--- config.mk ---
export PLATFORM = ihp-sg13g2
export DESIGN_NAME = load_store_unit
export DESIGN_NICKNAME = d
export VERILOG_FILES = /design/src/rtl/load_store_unit_pkg.sv /design/src/rtl/load_store_unit_align.sv /design/src/rtl/load_store_unit.sv
export SDC_FILE = /design/constraint.sdc
export NUM_CORES = 1
export LEC_CHECK = 0
export BUFFER_PORTS_ARGS = -buffer_cell sg13g2_buf_2
export CORE_MARGIN = 25
export CORE_UTILIZATION = 25
export CTS_CLUSTER_SIZE = 7
export DETAILED_ROUTE_END_ITERATION = 6
export RECOVER_POWER = 25
export SLEW_MARGIN = 5
export SYNTH_ARGS = -nofsm -noshare
export SYNTH_HDL_FRONTEND = slang
export SYNTH_HIERARCHICAL = 1
export SYNTH_SLANG_ARGS = --single-unit
--- constraint.sdc ---
create_clock -name clk -period 2.8 [get_ports clk]
set_clock_uncertainty 0.2 [all_clocks]
set_input_delay 0.42 -clock clk [delete_from_list [all_inputs] [get_ports clk]]
set_output_delay 0.42 -clock clk [all_outputs]
set_load 0.005 [all_outputs]
--- src/rtl/load_store_unit_pkg.sv ---
// Shared dbus types, LSU state encoding and RISC-V load/store funct3 codes.
// Pure declarations; no timing or backpressure of its own.
package load_store_unit_pkg;

    typedef logic [63:0] word_t;

    typedef enum logic [1:0] {
        MSIZE1 = 2'd0,
        MSIZE2 = 2'd1,
        MSIZE4 = 2'd2,
        MSIZE8 = 2'd3
    } msize_t;

    typedef struct packed {
        logic       valid;
        word_t      addr;
        msize_t     size;
        logic [7:0] strobe;
        word_t      data;
    } dbus_req_t;

    typedef struct packed {
        logic  addr_ok;
        logic  data_ok;
        word_t data;
    } dbus_resp_t;

    typedef enum logic [1:0] {
        LSU_IDLE = 2'd0,
        LSU_WAIT = 2'd1,
        LSU_DONE = 2'd2
    } lsu_state_t;

    localparam logic [2:0] F3_LB  = 3'b000;
    localparam logic [2:0] F3_LH  = 3'b001;
    localparam logic [2:0] F3_LW  = 3'b010;
    localparam logic [2:0] F3_LD  = 3'b011;
    localparam logic [2:0] F3_LBU = 3'b100;
    localparam logic [2:0] F3_LHU = 3'b101;
    localparam logic [2:0] F3_LWU = 3'b110;

    function automatic logic [7:0] size_mask(input logic [1:0] sz);
        case (sz)
            2'd0:    size_mask = 8'h01;
            2'd1:    size_mask = 8'h03;
            2'd2:    size_mask = 8'h0F;
            default: size_mask = 8'hFF;
        endcase
    endfunction

endpackage

--- src/rtl/load_store_unit_align.sv ---
// Byte-lane steering: store strobe/data placement and load extraction with sign/zero extension.
// Purely combinational, zero latency; no backpressure.
module lsu_align
    import load_store_unit_pkg::*;
(
    input  logic [2:0] funct3,
    input  logic [2:0] offset,
    input  logic       is_store,
    input  word_t      wdata,
    input  word_t      bus_rdata,
    output logic [7:0] strobe,
    output word_t      store_data,
    output word_t      load_data
);

    logic [5:0] shamt;
    word_t      shifted;

    assign shamt = {offset, 3'b000};

    always_comb begin
        strobe     = is_store ? (size_mask(funct3[1:0]) << offset) : 8'h00;
        store_data = wdata << shamt;
        shifted    = bus_rdata >> shamt;
        // funct3[2] selects zero extension (the unsigned load variants)
        case (funct3[1:0])
            2'd0:    load_data = funct3[2] ? {56'b0, shifted[7:0]}
                                           : {{56{shifted[7]}}, shifted[7:0]};
            2'd1:    load_data = funct3[2] ? {48'b0, shifted[15:0]}
                                           : {{48{shifted[15]}}, shifted[15:0]};
            2'd2:    load_data = funct3[2] ? {32'b0, shifted[31:0]}
                                           : {{32{shifted[31]}}, shifted[31:0]};
            default: load_data = shifted;
        endcase
    end

endmodule

--- src/rtl/load_store_unit.sv ---
// Memory-stage dbus engine: issues one aligned request per slot, captures the extended load result.
// Latency >= 2 cycles per access; holds ok low until data_ok, then holds the result until enable.
module load_store_unit
    import load_store_unit_pkg::*;
#(
    parameter int XLEN = 64
) (
    input  logic            clk,
    input  logic            rst,
    input  logic            enable,
    input  logic            op_valid,
    input  logic            op_load,
    input  logic            op_store,
    input  logic [2:0]      funct3,
    input  logic [XLEN-1:0] addr,
    input  logic [XLEN-1:0] wdata,
    output dbus_req_t       dreq,
    input  dbus_resp_t      dresp,
    output logic [XLEN-1:0] rdata,
    output logic            misalign,
    output logic            ok
);

    if (XLEN != 64) begin : g_xlen_check
        $error("load_store_unit supports only XLEN=64");
    end

    lsu_state_t state;
    lsu_state_t state_nxt;
    word_t      result_q;
    word_t      load_data;
    word_t      store_data;
    logic [7:0] strobe;
    logic       mem_op;
    logic       misaligned;
    logic       issue;
    logic       capture;
    logic       unused_addr_ok;

    assign unused_addr_ok = dresp.addr_ok;

    assign mem_op = op_valid & (op_load | op_store);

    always_comb begin
        case (funct3[1:0])
            2'd0:    misaligned = 1'b0;
            2'd1:    misaligned = addr[0];
            2'd2:    misaligned = |addr[1:0];
            default: misaligned = |addr[2:0];
        endcase
        misaligned = misaligned & mem_op;
    end

    assign issue = (state == LSU_IDLE) & mem_op & ~misaligned;

    lsu_align u_align (
        .funct3     (funct3),
        .offset     (addr[2:0]),
        .is_store   (op_store),
        .wdata      (wdata),
        .bus_rdata  (dresp.data),
        .strobe     (strobe),
        .store_data (store_data),
        .load_data  (load_data)
    );

    always_comb begin
        state_nxt = state;
        capture   = 1'b0;
        case (state)
            LSU_IDLE: begin
                if (issue) begin
                    capture   = dresp.data_ok;
                    state_nxt = dresp.data_ok ? LSU_DONE : LSU_WAIT;
                end
            end
            LSU_WAIT: begin
                if (dresp.data_ok) begin
                    capture   = 1'b1;
                    state_nxt = LSU_DONE;
                end
            end
            LSU_DONE: begin
                // stay put while stalled so the request is never re-issued
                if (enable) state_nxt = LSU_IDLE;
            end
            default: state_nxt = LSU_IDLE;
        endcase
    end

    always_ff @(posedge clk) begin
        if (rst) begin
            state    <= LSU_IDLE;
            result_q <= '0;
        end else begin
            state <= state_nxt;
            if (capture) result_q <= op_load ? load_data : '0;
        end
    end

    assign dreq.valid  = ~rst & (issue | (state == LSU_WAIT));
    assign dreq.addr   = addr;
    assign dreq.size   = msize_t'(funct3[1:0]);
    assign dreq.strobe = strobe;
    assign dreq.data   = store_data;

    assign rdata    = result_q;
    assign misalign = ~rst & (state == LSU_IDLE) & misaligned;
    assign ok       = ((state == LSU_IDLE) & ~issue) | (state == LSU_DONE);

endmodule

--- ihp-sg13g2_excerpts/config.mk ---
# Some lines of ihp-sg13g2/config.mk
# The design's config.mk overrides what is set with ?=.
export DONT_USE_CELLS += \
sg13g2_lgcp_1 \
sg13g2_sighold \
sg13g2_slgcp_1 \
sg13g2_dfrbp_2
export CORE_MARGIN ?= 17.5
export PLACE_DENSITY ?= 0.65
export MIN_ROUTING_LAYER    ?= Metal2
export MAX_ROUTING_LAYER    ?= Metal5
--- ihp-sg13g2_excerpts/tech.lef ---
# Some lines of ihp-sg13g2/lef/sg13g2_tech.lef
LAYER Metal1
  TYPE ROUTING ;
  DIRECTION HORIZONTAL ;
  PITCH 0.42 ;
  WIDTH 0.16 ;
END Metal1
LAYER Metal2
  TYPE ROUTING ;
  DIRECTION VERTICAL ;
  PITCH 0.48 ;
  WIDTH 0.20 ;
END Metal2
LAYER Metal3
  TYPE ROUTING ;
  DIRECTION HORIZONTAL ;
  PITCH 0.42 ;
  WIDTH 0.20 ;
END Metal3
LAYER Metal4
  TYPE ROUTING ;
  DIRECTION VERTICAL ;
  PITCH 0.48 ;
  WIDTH 0.20 ;
END Metal4
LAYER Metal5
  TYPE ROUTING ;
  DIRECTION HORIZONTAL ;
  PITCH 0.42 ;
  WIDTH 0.20 ;
END Metal5
# Some lines of ihp-sg13g2/lef/sg13g2_stdcell.lef
SITE CoreSite
  CLASS CORE ;
  SIZE 0.48 BY 3.78 ;
END CoreSite
--- ihp-sg13g2_excerpts/setRC.tcl ---
# Some lines of ihp-sg13g2/setRC.tcl
# kohm/um and pF/um, for estimates until the routed wires are extracted.
set_layer_rc -layer Metal2 -resistance 2.53519E-03 -capacitance 1.69121E-04
set_layer_rc -layer Metal3 -resistance 1.54329E-03 -capacitance 1.82832E-04
set_layer_rc -layer Metal4 -resistance 6.31424E-04 -capacitance 1.66454E-04
set_layer_rc -layer Metal5 -resistance 6.84051E-04 -capacitance 8.57431E-05
set_wire_rc -signal -resistance 2.07259E-03 -capacitance 1.73072E-04
set_wire_rc -clock -resistance 2.48603E-03 -capacitance 1.44812E-04
--- ihp-sg13g2_excerpts/cells.lib ---
/* An excerpt, not the whole library; the values are those that the flow read. Cells: for some kinds
   of gate, the type with the most instances after synthesis of run 1. It also covers part of the
   worst setup path after layout of run 1. Delay tables are given for some arcs of that path, cut to
   the rows and columns near its slews and loads. Where several tables fit an arc's edges, the
   slowest sets its delay; tables that set no delay on this path are left out. Other cells,
   attributes and tables are omitted. */
/* ihp-sg13g2/lib/sg13g2_stdcell_typ_1p20V_25C.lib */
library (sg13g2_stdcell_typ_1p20V_25C) {
  delay_model : table_lookup;
  capacitive_load_unit (1,pf);
  leakage_power_unit : "1pW";
  time_unit : "1ns";
  voltage_unit : "1V";
  nom_temperature : 25;
  nom_voltage : 1.2;
  operating_conditions (sg13g2_stdcell_typ_1p20V_25C) {
    process : 1;
    temperature : 25;
    voltage : 1.2;
  }
  lu_table_template (TIMING_DELAY_7x7ds1) {
    variable_1 : input_net_transition;
    variable_2 : total_output_net_capacitance;
  }
  cell (sg13g2_a21oi_1) {
    area : 9.072;
    pin (Y) {
      direction : "output";
      function : "!((A1*A2)+B1)";
      timing () {
        related_pin : "B1";
        timing_sense : negative_unate;
        timing_type : combinational;
        when : "(A1 * !A2)";
        cell_fall (TIMING_DELAY_7x7ds1) {
          index_1 ("0.0186, 0.0966");
          index_2 ("0.001, 0.0234");
          values ( \
            "0.0222611, 0.0743531", \
            "0.0440485, 0.120523" \
          );
        }
      }
    }
    pin (A1) {
      direction : "input";
      capacitance : 0.00301392;
    }
    pin (A2) {
      direction : "input";
      capacitance : 0.00304949;
    }
    pin (B1) {
      direction : "input";
      capacitance : 0.00287829;
    }
  }
  cell (sg13g2_and2_1) {
    area : 9.072;
    cell_leakage_power : 137.61;
    pin (X) {
      direction : "output";
      function : "(A*B)";
    }
    pin (A) {
      direction : "input";
      capacitance : 0.00254256;
    }
    pin (B) {
      direction : "input";
      capacitance : 0.00253612;
    }
  }
  cell (sg13g2_buf_1) {
    area : 7.2576;
    cell_leakage_power : 110.317;
    pin (X) {
      direction : "output";
      function : "A";
    }
    pin (A) {
      direction : "input";
      capacitance : 0.00226339;
    }
  }
  cell (sg13g2_buf_2) {
    area : 9.072;
    pin (X) {
      direction : "output";
      function : "A";
      timing () {
        related_pin : "A";
        timing_sense : positive_unate;
        timing_type : combinational;
        cell_rise (TIMING_DELAY_7x7ds1) {
          index_1 ("0.0186, 0.0966, 0.174");
          index_2 ("0.0468, 0.078, 0.1296");
          values ( \
            "0.126202, 0.169967, 0.241918", \
            "0.164723, 0.20844, 0.280341", \
            "0.190429, 0.234213, 0.306203" \
          );
        }
        cell_fall (TIMING_DELAY_7x7ds1) {
          index_1 ("0.0186, 0.0966, 0.174");
          index_2 ("0.001, 0.0468");
          values ( \
            "0.0610477, 0.122568", \
            "0.0973287, 0.160149", \
            "0.121182, 0.185907" \
          );
        }
      }
    }
    pin (A) {
      direction : "input";
      capacitance : 0.00261926;
    }
  }
  cell (sg13g2_buf_4) {
    area : 14.5152;
    pin (X) {
      direction : "output";
      function : "A";
      timing () {
        related_pin : "A";
        timing_sense : positive_unate;
        timing_type : combinational;
        cell_rise (TIMING_DELAY_7x7ds1) {
          index_1 ("0.0966, 0.174");
          index_2 ("0.001, 0.0936");
          values ( \
            "0.112562, 0.189354", \
            "0.142069, 0.221334" \
          );
        }
      }
    }
    pin (A) {
      direction : "input";
      capacitance : 0.00370215;
    }
  }
  cell (sg13g2_dfrbpq_1) {
    area : 48.9888;
    cell_leakage_power : 510.516;
    pin (Q) {
      direction : "output";
      function : "IQ";
    }
    pin (CLK) {
      direction : "input";
      capacitance : 0.00276968;
    }
    pin (D) {
      direction : "input";
      capacitance : 0.00141962;
    }
    pin (RESET_B) {
      direction : "input";
      capacitance : 0.00508666;
    }
    ff (IQ,IQN) {
      clear : "RESET_B'";
      clocked_on : "CLK";
      next_state : "D";
    }
  }
  cell (sg13g2_mux2_1) {
    area : 18.144;
    cell_leakage_power : 246.339;
    pin (X) {
      direction : "output";
      function : "(!S*A0)+(S*A1)";
      timing () {
        related_pin : "A1";
        timing_sense : positive_unate;
        timing_type : combinational;
        cell_fall (TIMING_DELAY_7x7ds1) {
          index_1 ("0.0186, 0.0966");
          index_2 ("0.001, 0.0234, 0.039");
          values ( \
            "0.0969935, 0.171768, 0.209285", \
            "0.128675, 0.204437, 0.242149" \
          );
        }
      }
      timing () {
        related_pin : "S";
        timing_sense : negative_unate;
        timing_type : combinational;
        when : "(A0 * !A1)";
        cell_fall (TIMING_DELAY_7x7ds1) {
          index_1 ("0.0186, 0.0966, 0.174, 0.3294");
          index_2 ("0.001, 0.0234, 0.039");
          values ( \
            "0.138607, 0.204684, 0.240811", \
            "0.171992, 0.237997, 0.274246", \
            "0.193266, 0.259153, 0.295551", \
            "0.223782, 0.289763, 0.326061" \
          );
        }
      }
    }
    pin (A0) {
      direction : "input";
      capacitance : 0.00278055;
    }
    pin (A1) {
      direction : "input";
      capacitance : 0.00288461;
    }
    pin (S) {
      direction : "input";
      capacitance : 0.00505031;
    }
  }
  cell (sg13g2_nor2_1) {
    area : 7.2576;
    pin (Y) {
      direction : "output";
      function : "!(A+B)";
      timing () {
        related_pin : "B";
        timing_sense : negative_unate;
        timing_type : combinational;
        cell_rise (TIMING_DELAY_7x7ds1) {
          index_1 ("0.0186, 0.0966");
          index_2 ("0.001, 0.0234");
          values ( \
            "0.0354437, 0.167884", \
            "0.0583183, 0.203188" \
          );
        }
      }
    }
    pin (A) {
      direction : "input";
      capacitance : 0.00304068;
    }
    pin (B) {
      direction : "input";
      capacitance : 0.00291906;
    }
  }
  cell (sg13g2_nor2b_1) {
    area : 9.072;
    cell_leakage_power : 130.258;
    pin (Y) {
      direction : "output";
      function : "!(A+!B_N)";
    }
    pin (A) {
      direction : "input";
      capacitance : 0.00292348;
    }
    pin (B_N) {
      direction : "input";
      capacitance : 0.00226593;
    }
  }
}
==> Yosys cells after proc, flatten, opt, wreduce, memory -nomap -nowiden <==
Index checks and enable logic that the tools add are counted.
{ "classes": {"shifts": 3, "reduce_logical": 5, "n_mux": 16, "bitwise_logic": 14, "n_eq_ne": 7} }
{ "op_table": {"columns": ["cell", "n"], "rows": [
  ["$mux 64", 4],
  ["$pmux 64 s3", 1],
  ["$shl 64x6->64", 1],
  ["$shr 64x6->64", 1],
  ["$pmux 8 s3", 1],
  ["$and 1x1->1", 8],
  ["$mux 2", 4],
  ["$mux 8", 1],
  ["$shl 8x3->8", 1],
  ["$ne 2x2->1 const B", 3],
  ["$pmux 2 s3", 1],
  ["$eq 2x1->1 const B", 2],
  ["$eq 2x2->1 const B", 2],
  ["$logic_not 2->1", 2],
  ["$not 1->1", 3],
  ["$or 1x1->1", 3],
  ["$pmux 1 s3", 1],
  ["$reduce_and 3->1", 1],
  ["$reduce_or 3->1", 1],
  ["$mux 1", 2],
  ["$pmux 1 s2", 1],
  ["$reduce_or 2->1", 1]
]} }
{ "word_totals": {"out_inout_bits": 205, "elab_cells": 47, "inputBits": 203, "reg_bits": 66} }

==> Longest topological paths before layout <==
Gate-level depths: netlist of run 1.
{ "depth": {"depth_word": 8, "mapped_depth": 12} }

==> Hierarchy <==
The synthesis of run 1 kept the hierarchy.
{ "by_module_without_submodules": {"columns": ["mod", "instances", "cells_per_inst", "area_each_um2"], "rows": [
  ["lsu_align", 1, 522, 6730.2],
  ["load_store_unit", 1, 368, 6481.0]
]} }

==> Least setup slack after synthesis of run 1 <==
Ideal clock, no wire load.
{ "synth_timing": {"kind": "input to output", "startpoint": "input addr[1]", "endpoint": "output dreq[40] in the netlist's numbering", "required_time_ns": 2.180, "slack_ns": 0.862, "cell_stages": 8, "path_buffers": 4, "arrival_time_ns": 1.318, "cell_sequence": "buf_8 buf_16 buf_2 buf_1 mux2_1 mux2_1 nand2_1 o21ai_1"} }
{ "synth_rtl": {"columns": ["item", "line_no", "rtl"], "rows": [
  ["from (decl)", "load_store_unit.sv:15", "input logic [XLEN-1:0] addr,"],
  ["to (decl)", "load_store_unit.sv:17", "output dbus_req_t dreq,"]
]} }

==> Use of the excerpt's cells after synthesis of run 1 <==
{ "synth_cells_by_type": {"columns": ["cell", "n", "total_area_um2"], "rows": [
  ["mux2_1", 157, 2848.6],
  ["buf_1", 113, 820.1],
  ["and2_1", 105, 952.6],
  ["nor2b_1", 68, 616.9],
  ["nor2_1", 68, 493.5],
  ["dfrbpq_1", 66, 3233.3],
  ["a21oi_1", 38, 344.7],
  ["buf_2", 21, 190.5],
  ["buf_4", 6, 87.1],
  ["other types (18)", 248, 3623.9],
  ["total", 890, 13211.2]
]} }

==> Cell delays on the worst setup path of the routed design of run 1 <==
Loads are pin plus wire capacitance. Wire resistance can move a delay away from a plain table lookup.
{ "layout_launch": {"kind": "input to output", "port_arrival_ns": 0.4200} }
{ "layout_arcs": {"columns": ["cell", "arc", "edge_in_out", "input_wire_delay_ns", "input_transition_ns", "output_load_pF", "cell_delay_ns"], "rows": [
  ["buf_2", "A to X", "rise to rise", 0.0000, 0.0001, 0.0488, 0.1189],
  ["buf_4", "A to X", "rise to rise", 0.0019, 0.1061, 0.0544, 0.1600],
  ["buf_8", "A to X", "rise to rise", 0.0014, 0.0708, 0.0493, 0.0997],
  ["buf_2", "A to X", "rise to rise", 0.0014, 0.0385, 0.0499, 0.1399],
  ["buf_2", "A to X", "rise to rise", 0.0004, 0.1083, 0.0580, 0.1834],
  ["mux2_1", "S to X", "rise to fall", 0.0005, 0.1249, 0.0093, 0.2042],
  ["mux2_1", "A1 to X", "fall to fall", 0.0001, 0.0516, 0.0042, 0.1213],
  ["nor2_1", "B to Y", "fall to rise", 0.0000, 0.0385, 0.0063, 0.0734],
  ["a21oi_1", "B1 to Y", "rise to fall", 0.0001, 0.0745, 0.0121, 0.0724],
  ["buf_2", "A to X", "fall to fall", 0.0002, 0.1008, 0.0129, 0.1149]
]} }
{ "layout_capture": {"arrival_time_ns": 1.7146, "required_time_ns": 2.1800, "slack_ns": 0.4654} }

==> results of run 1 <==
-- flip-flops by register name, indices dropped and copies added (netlist names) --
name,cells
rdata,64
state,2
-- where the power goes --
| part | switching [uW] | internal (uW) |
|---|---|---|
| Combinational | 372 | 369 |
| Clock | 374 | 870 |
| Sequential | 4.86 | 1300 |
-- placed cells by master, fill, tap and decap left out, drive strengths merged --
master  count
a221oi      2
o21ai      59
nor4        2
dfrbpq     66
a22oi      34
nand2b     14
or2         4
mux2      157
nor3       17
nor2b      68
nor2       68
and3        1
a21o       29
buf       428
a21oi      38
mux4       38
nand4       2
and2      105
nand2      27
nand3       2
inv        21
tiehi      66
-- through the flow --
step	area (um^2)	instances	worst slack [ns]
floorplan	13680	955	0.8618
global placement	15930	1216	0.4402
detailed placement	15940	1217	0.3613
CTS	16770	1248	0.4720
global route	16760	1248	0.3876
finish	16760	1248	0.4654
-- kinds of logic (layout without fill, tap and decap cells) --
family / after synthesis / count (layout) / synth area share
compound gates: 162 / 162 / 0.1246
mux: 195 / 195 / 0.3252
buf+inv: 156 / 449 / 0.1037
flops: 66 / 66 / 0.2447
other cells: 1 / 66 / 0.0005494
simple gates: 310 / 310 / 0.2012
-- cell type report --
| class | instances | area [um^2] | area share |
|---|---|---|---|
| multi-input cells | 667 | 8602 | 0.5134 |
| repair buffers | 411 | 3578 | 0.2135 |
| flip-flops and latches | 66 | 3233 | 0.1930 |
| clock buffers | 17 | 749.3 | 0.04472 |
| tie cells | 66 | 479.0 | 0.02859 |
| clock inverters | 14 | 76.20 | 0.004548 |
| inverters | 7 | 38.10 | 0.002274 |
-- path summary, 6_finish.rpt --
| path | end | slack (ns) | cells after the start |
|---|---|---|---|
| worst max-delay path | dreq[51] | 0.47 | 10 |
| worst min-delay path | state[0] | 0.07 | 2 |
| worst max register to register | rdata[61] | 1.21 | 6 |
| worst min register to register | state[0] | 0.11 | 1 |
-- layer usage --
layer | global-route usage | up-vias | wire (um) | share of wire
Metal1 | - | 3774 | - | -
Metal2 | 0.1787 | 3708 | 23250 | 0.50
Metal3 | 0.1251 | 248 | 21110 | 0.46
Metal5 | 0 | - | 8 | 0.00017
Metal4 | 0.002150 | 2 | 1677 | 0.036
-- critical path, delay by kind of cell --
family                 cells  cell delay [ns]
AOI/OAI and AO/OA          1             0.07
and+or+nand+nor            1             0.07
muxes                      2             0.32
buffers and inverters      6             0.81
==> run_results.csv, run 1 <==
group,metric,value,unit
clocking,cts_resized,0,
route,routed_wl,46050,um
synth,ys_types,27,
floorplanning,core,52040,um^2
place,gp_congestion,0.5641,
synth,avgSynthCellArea,14.85,um^2
sta,tns,0,ns
sta,drv_fanout,1,
floorplanning,io_pins,408,
worst_setup_path,cp.required,2.18,ns
clocking,cts_sinks,66,
run_status,status,"finished, violations left",
route,drc,0,
synth,postSynthCellCount,890,
clocking,ctsHoldBuffers,0,
min_path,hold_path_class,"input pin to flop",
route,drtPass1Iterations,4,
synth,yosys_warnings,4,
floorplanning,die_area,78340,um^2
grt,antenna_found_initial,0,
synth,synthFlopType,"dfrbpq_1",
sta,fin_crit_sh,0.8338,
run,max-cap-violations,0,
worst_setup_path,crit_fanout,8,
final_layout,utilization,0.3220,
sta,fmax,0.4283,GHz
worst_setup_path,critical_path.endpoint_type,"output pin",
worst_setup_path,start_kind,"input pin",
floorplanning,fp.dieW,279.9,um
sta,hold-worst-slack,0.07117,ns
sta,relSlewSlack,0.8019,
synth,synth-seq-area-share,0.2447,
final_layout,layout.nets,1439,
synth,synth_common_cells,"mux2_1, buf_1, and2_1",
route,vias_per_cell,6.196,
pwr,peakVddDrop,21.05,mV
worst_setup_path,arrival,1.71,ns
floorplanning,rows,60,
worst_setup_path,critPathLaunch,"addr[1]",
worst_setup_path,cpPeakStageDelay,0.20,ns
floorplanning,initial_core_util,0.2539,
final_layout,fill_cells,3488,
run_status,violations,"fanout limit",
clocking,clk_latency,0.30,ns
route,first_iter_violations,619,
sta,finalSetupViolCount,0,
pwr,power_leakage,2.296,uW
worst_setup_path,cpMaxStageDelayCell,"mux2_1",
synth,yosys-top-cells-area,"dfrbpq_1, mux2_1, mux4_1, and2_1, buf_1",
floorplanning,taps,0,
clocking,cts_setup_buffers,0,
place,io_buffer_count,284,
clocking,cts_htree_levels,4,
grt,grt_remaining_overflow,0,
final_layout,syn_to_final_growth,26.82,%
synth,syn_area,13210,um^2
synth,synth_area_leader_cell,"dfrbpq_1",
sta,drv_slew,0,
route,num_vias,7732,
grt,track_usage,0.07511,
clocking,cts_tree,"done",
sta,hold_violations,0,
final_layout,n_antenna_cell,0,
clocking,ctsLongestPathBuffers,2,
floorplanning,die_h,279.9,um
grt,grt_pass1_wl,64040,um
clocking,clockRootBuffer,"buf_8",
clocking,cts_made_buffers,17,
place,dp_hpwl,40110,um
worst_setup_path,crit_top_cell,"buf_2",
worst_setup_path,worst_r2r_startpoint,"state[1]",
synth,yosysMostFrequentCell,"mux2_1",
sta,fin_crit,2.335,ns
pwr,finalPower,3287,uW
worst_setup_path,crit_type,"input pin to output pin",
min_path,hp-start,"dresp[64]",
grt,grt_max_degree,17,
synth,synth_top_area_frac,0.2447,
synth,ys_seq_elements,66,
pwr,power_density,196.1,nW/um^2
route,wl_per_cell,36.90,um
final_layout,drive_gt1_frac,0.2508,
worst_setup_path,crit_chain,"buf_2 -> buf_4 -> buf_8 -> buf_2 -> buf_2 -> mux2_1 -> mux2_1 -> nor2_1 -> a21oi_1 -> buf_2",
grt,grt_pass1_vias,7924,
route,ant_nets,0,
sta,grt_setup_unrepaired,"no",
sta,worst_pin_slew,0.4966,ns
clocking,clkTransAtPathRegs,0.03,ns
Note: power is estimated with default switching activity, not from simulation.
==> run 2, diff against run 1 <==
==> constraint.sdc (replaced) <==
create_clock -name clk -period 2 [get_ports clk]
set_clock_uncertainty 0.2 [all_clocks]
set_input_delay 0.3 -clock clk [delete_from_list [all_inputs] [get_ports clk]]
set_output_delay 0.3 -clock clk [all_outputs]
set_load 0.005 [all_outputs]
==> run_results.csv, run 2 (same netlist as run 1, synthesis figures left out) <==
group,metric,value,unit
pwr,power_density,272.2,nW/um^2
floorplanning,io_pins,408,
final_layout,largest_register_ffs,64,
pwr,power_leakage,2.274,uW
run_status,violations,"fanout limit",
sta,fmax,0.5175,GHz
place,dp_hpwl,40320,um
final_layout,instances_no_fill,1272,
sta,drv_fanout,1,
floorplanning,fp.dieW,279.9,um
clocking,cts_made_buffers,17,
run_status,status,"finished, violations left",
pwr,peakVddDrop,5.453,mV
place,place_inst,1239,
floorplanning,core,52040,um^2
grt,grt_pass1_vias,7934,
grt,track_usage,0.07652,
floorplanning,rows,60,
place,place_ws,-0.04929,ns
floorplanning,die_h,279.9,um
route,num_vias,7768,
run,max-cap-violations,0,
grt,grt_pass1_wl,65250,um
final_layout,syn_to_final_growth,29.62,%
clocking,clockRootBuffer,"buf_8",
sta,relSlewSlack,0.8876,
clocking,ctsLongestPathBuffers,2,
sta,finalSetupViolCount,0,
place,gp_congestion,0.5698,
worst_setup_path,start_kind,"input pin",
final_layout,final_common_cell,"buf_2",
final_layout,n_antenna_cell,0,
min_path,hp-start,"rst",
sta,tns,0,ns
clocking,clkTransAtPathRegs,0.03,ns
route,drtPass1Iterations,5,
clocking,cts_htree_levels,4,
final_layout,layout_common_cells,"buf_2, mux2_1, and2_1",
sta,fin_crit_sh,0.9662,
final_layout,layout.nets,1463,
sta,hold_violations,0,
sta,layout_setup_ws,0.06751,ns
grt,antenna_found_initial,0,
final_layout,drive_gt1_frac,0.2736,
sta,grt_setup_unrepaired,"no",
worst_setup_path,crit_fanout,8,
route,drc,0,
grt,grt_max_degree,17,
worst_setup_path,worst_r2r_startpoint,"state[1]",
route,wl_per_cell,36.84,um
min_path,hold_path_class,"input pin to flop",
route,vias_per_cell,6.107,
floorplanning,initial_core_util,0.2539,
grt,grt_remaining_overflow,0,
route,ant_nets,0,
final_layout,utilization,0.3291,
floorplanning,die_area,78340,um^2
floorplanning,taps,0,
clocking,cts_setup_buffers,0,
worst_setup_path,arrival,1.43,ns
worst_setup_path,critical_path.endpoint_type,"output pin",
worst_setup_path,cp.required,1.50,ns
sta,drv_slew,0,
worst_setup_path,critPathLaunch,"addr[1]",
route,first_iter_violations,527,
sta,worst_pin_slew,0.2818,ns
route,routed_wl,46860,um
final_layout,fill_cells,3499,
worst_setup_path,crit_type,"input pin to output pin",
place,io_buffer_count,284,
clocking,cts_tree,"done",
clocking,clk_latency,0.30,ns
clocking,cts_sinks,66,
sta,fin_crit,1.932,ns
run 2: changes by cell type in the layout (fill, tap and decap cells not counted):
| cell | previous run | this run |
|---|---|---|
| buf_1 | 116 | 103 |
| buf_2 | 289 | 313 |
| buf_4 | 3 | 8 |
| buf_8 | 4 | 10 |
| dlygate4sd3_1 | 0 | 2 |
run 2: area by class of cell:
class | count | area, um^2 | area share
clock buffer | 17 | 749.3 | 0.04375
tie | 66 | 479.0 | 0.02797
timing repair buffer | 435 | 3948 | 0.2305
clock inverter | 14 | 76.20 | 0.004450
multi-input combinational | 667 | 8602 | 0.5023
inverter | 7 | 38.10 | 0.002225
sequential | 66 | 3233 | 0.1888
run 2: what timing repair did:
action | in CTS | in global routing
hold endpoints to repair | 2 | 0
endpoints found under the setup margin | 4 | 21
hold buffers | 2 | 0
resized for setup | 1 | 6
run 2: path summary, 6_finish.rpt:
path	end	slack [ns]	cells after the start
worst min register to register	state[0]	0.11	1
worst min-delay path	rdata[17]	0.11	3
worst max register to register	rdata[60]	0.55	7
worst max-delay path	dreq[43]	0.07	9
run 2: metrics by stage:
step	total power [uW]	hold slack, ns	cell area (um^2)
2_1_floorplan	2501	0.06215	13680
6_report	4661	0.1061	17130
4_1_cts	4676	0.09146	17120
5_1_grt	4833	0.08485	17130
3_5_place_dp	2894	0.09432	16260
3_3_place_gp	2879	0.08143	16260
run 2: critical path, cell delays in order:
cell	delay [ns]
buf_2	0.12
buf_4	0.15
buf_2	0.15
buf_4	0.16
mux2_1	0.19
mux2_1	0.13
nand2_1	0.06
o21ai_1	0.07
buf_2	0.11
run 2: per-layer routing:
metal / global-route usage / wire [um]
Metal2: 0.1834 / 23660
Metal3: 0.1250 / 21430
Metal4: 0.003859 / 1771
Metal5: 0 / 0
run 2: power breakdown:
part,switching (uW),internal [uW],total (uW)
combinational,529,543,1070
sequential,6.58,1810,1820
clock,550,1220,1770
total,1090,3570,4660
==> run 3, diff against run 2 <==
--- a/config.mk
+++ b/config.mk
@@ -5,6 +5,7 @@
 export SDC_FILE = /design/constraint.sdc
 export NUM_CORES = 1
 export LEC_CHECK = 0
+export ABC_AREA = 1
 export BUFFER_PORTS_ARGS = -buffer_cell sg13g2_buf_2
 export CORE_MARGIN = 25
 export CORE_UTILIZATION = 25
==> constraint.sdc (replaced) <==
create_clock -name clk -period 1.9 [get_ports clk]
set_clock_uncertainty 0.2 [all_clocks]
set_input_delay 0.285 -clock clk [delete_from_list [all_inputs] [get_ports clk]]
set_output_delay 0.285 -clock clk [all_outputs]
set_load 0.005 [all_outputs]
==> run_results.csv, run 3 <==
group,metric,value,unit
run_status,status,"finished, violations left",
run_status,violations,"fanout limit",
route,drc,0,
worst_setup_path,cp.required,1.41,ns
sta,fin_crit,1.792,ns
final_layout,n_antenna_cell,0,
min_path,min_delay_worst_endpoint,"rdata[40]",
pwr,power_leakage,2.477,uW
final_layout,seq_area,3233,um^2
clocking,clockRootBuffer,"buf_8",
clocking,cts_htree_levels,4,
sta,hold_violations,0,
run,max-cap-violations,0,
sta,drv_fanout,1,
grt,grt_max_degree,17,
route,routed_wl,50360,um
route,vias_per_cell,5.609,
final_layout,final_common_cell,"nand2_1",
floorplanning,die_area,83890,um^2
worst_setup_path,r2r_end,"state[1]",
synth,postSynthCellCount,1335,
synth,synth_top_area_frac,0.2252,
synth,synth-seq-area-share,0.2252,
synth,syn_area,14360,um^2
route,wl_per_cell,28.70,um
worst_setup_path,crit_fanout,8,
synth,synth_common_cells,"nand2_1, nor2_1, o21ai_1",
final_layout,multi_input_area,8793,um^2
final_layout,syn_to_final_growth,27.35,%
route,routed-wl-metal4,3091,um
grt,grt_pass1_vias,9976,
worst_setup_path,worst_r2r_startpoint,"state[0]",
floorplanning,fp.dieW,289.6,um
route,metal3_length,23550,um
final_layout,layout_common_cells,"nand2_1, buf_2, nor2_1",
floorplanning,initial_core_util,0.2522,
min_path,hold_path_class,"flop to flop",
final_layout,layout.nets,1946,
min_path,whs_path_depth,2,
clocking,cts_setup_buffers,0,
worst_setup_path,arrival,1.31,ns
floorplanning,core,56930,um^2
route,num_vias,9843,
worst_setup_path,critical_path.endpoint_type,"output pin",
clocking,cts_sinks,66,
route,drtPass1Iterations,5,
worst_setup_path,rrSetupSlack,0.23,ns
final_layout,utilization,0.3212,
worst_setup_path,start_kind,"input pin",
clocking,clk_latency,0.29,ns
floorplanning,rows,63,
synth,yosys-top-cells-area,"dfrbpq_1, nand2_1, nor2_1, o21ai_1, nand3_1",
clocking,cts_tree,"done",
final_layout,drive_gt1_frac,0.2171,
sta,drv_slew,0,
final_layout,largest_register_ffs,64,
worst_setup_path,crit_type,"input pin to output pin",
pwr,power_density,285.4,nW/um^2
synth,ys_types,29,
clocking,clkTransAtPathRegs,0.03,ns
synth,yosys_warnings,4,
final_layout,fill_cells,4040,
grt,grt_remaining_overflow,0,
synth,yosysMostFrequentCell,"nand2_1",
pwr,peakVddDrop,4.372,mV
route,ant_nets,0,
sta,worst_pin_slew,0.2666,ns
place,gp_congestion,0.6116,
sta,grt_setup_unrepaired,"no",
sta,tns,0,ns
sta,finalSetupViolCount,0,
route,wl_metal2,23710,um
route,first_iter_violations,591,
grt,track_usage,0.07684,
place,io_buffer_count,284,
synth,ys_seq_elements,66,
sta,relSlewSlack,0.8937,
synth,avgSynthCellArea,10.75,um^2
floorplanning,die_h,289.6,um
grt,antenna_found_initial,0,
floorplanning,taps,0,
synth,synth_area_leader_cell,"dfrbpq_1",
sta,fmax,0.5579,GHz
clocking,cts_made_buffers,17,
floorplanning,io_pins,408,
worst_setup_path,rr_worst_depth,9,
sta,fin_crit_sh,0.9434,
place,dp_hpwl,44180,um
grt,grt_pass1_wl,72910,um
min_path,hp-start,"rdata[40]",
synth,synthFlopType,"dfrbpq_1",
clocking,ctsLongestPathBuffers,2,
-- run 3: changes by cell type in the layout (fill, tap and decap cells not counted), sizes merged, moves of 47 or more --
cell,before,now
nand2,27,352
nor2,68,200
mux2,157,29
nand3,2,100
and2,105,10
o21ai,59,140
buf,450,515
nand2b,14,76
nor2b,68,11
a21oi,38,94
inv,21,68
-- run 3: worst max path at each step --
| stage | from | end | slack, ns | cells after the start |
|---|---|---|---|---|
| global route | addr[1] | dreq[24] | 0.002 | 8 |
| CTS | addr[1] | dreq[24] | 0.03 | 8 |
| finish | addr[0] | dreq[48] | 0.11 | 11 |
| global placement | addr[1] | dreq[24] | 0.05 | 8 |
| floorplan | addr[0] | rdata[34] | 0.31 | 18 |
| detailed placement | addr[0] | rdata[44] | 0.02 | 17 |
-- run 3: cell families after synthesis --
group,after synthesis,synth area share
simple gates,758,0.4135
mux,29,0.03665
buf+inv,230,0.1619
flops,66,0.2252
other cells,1,0.0005055
compound gates,251,0.1622
-- run 3: cell type report --
cell class | count | share of cell area
tie cells | 66 | 0.02620
inverters | 54 | 0.01717
clock inverters | 14 | 0.004168
repair buffers | 500 | 0.2537
multi-input cells | 1038 | 0.4809
flip-flops and latches | 66 | 0.1768
clock buffers | 17 | 0.04098
-- run 3: where the power goes --
| group | total, uW | internal (uW) | switching (uW) |
|---|---|---|---|
| logic | 1350 | 587 | 763 |
| registers | 2050 | 2010 | 33.6 |
| clock network | 1820 | 1280 | 541 |
| total | 5220 | 3880 | 1340 |
-- run 3: critical path, stage by stage --
cell,delay (ns)
buf_4,0.11
inv_8,0.04
buf_8,0.08
buf_1,0.13
buf_1,0.13
nand2b_1,0.05
o21ai_1,0.07
o21ai_1,0.15
nor2_1,0.06
a21oi_1,0.08
buf_2,0.10
-- run 3: layer usage --
layer | GRT usage | vias to the layer above | share of wire
Metal5 | 0 | - | 0.00020
Metal4 | 0.009539 | 4 | 0.061
Metal3 | 0.1290 | 343 | 0.47
Metal2 | 0.1739 | 4463 | 0.47
Metal1 | - | 5033 | -
-- run 3: stage by stage --
step           cells  cell area [um^2]  total power [uW]  setup WS [ns]  hold WS [ns]
2_1_floorplan   1400             14830              2900         0.3114       0.09342
3_3_place_gp    1722             17410              3387        0.05368       0.09807
3_5_place_dp    1722             17410              3403        0.02017       0.09889
4_1_cts         1755             18270              5251        0.03459       0.08217
5_1_grt         1755             18280              5469       0.001984        0.1178
6_report        1755             18280              5219         0.1075        0.1033
-- run 3: what timing repair did --
item / 4_1_cts / 5_1_grt
resized for setup: 0 / 10
endpoints found under the setup margin: 0 / 27
endpoints found under the hold margin: 1 / 0
hold buffers: 2 / 0
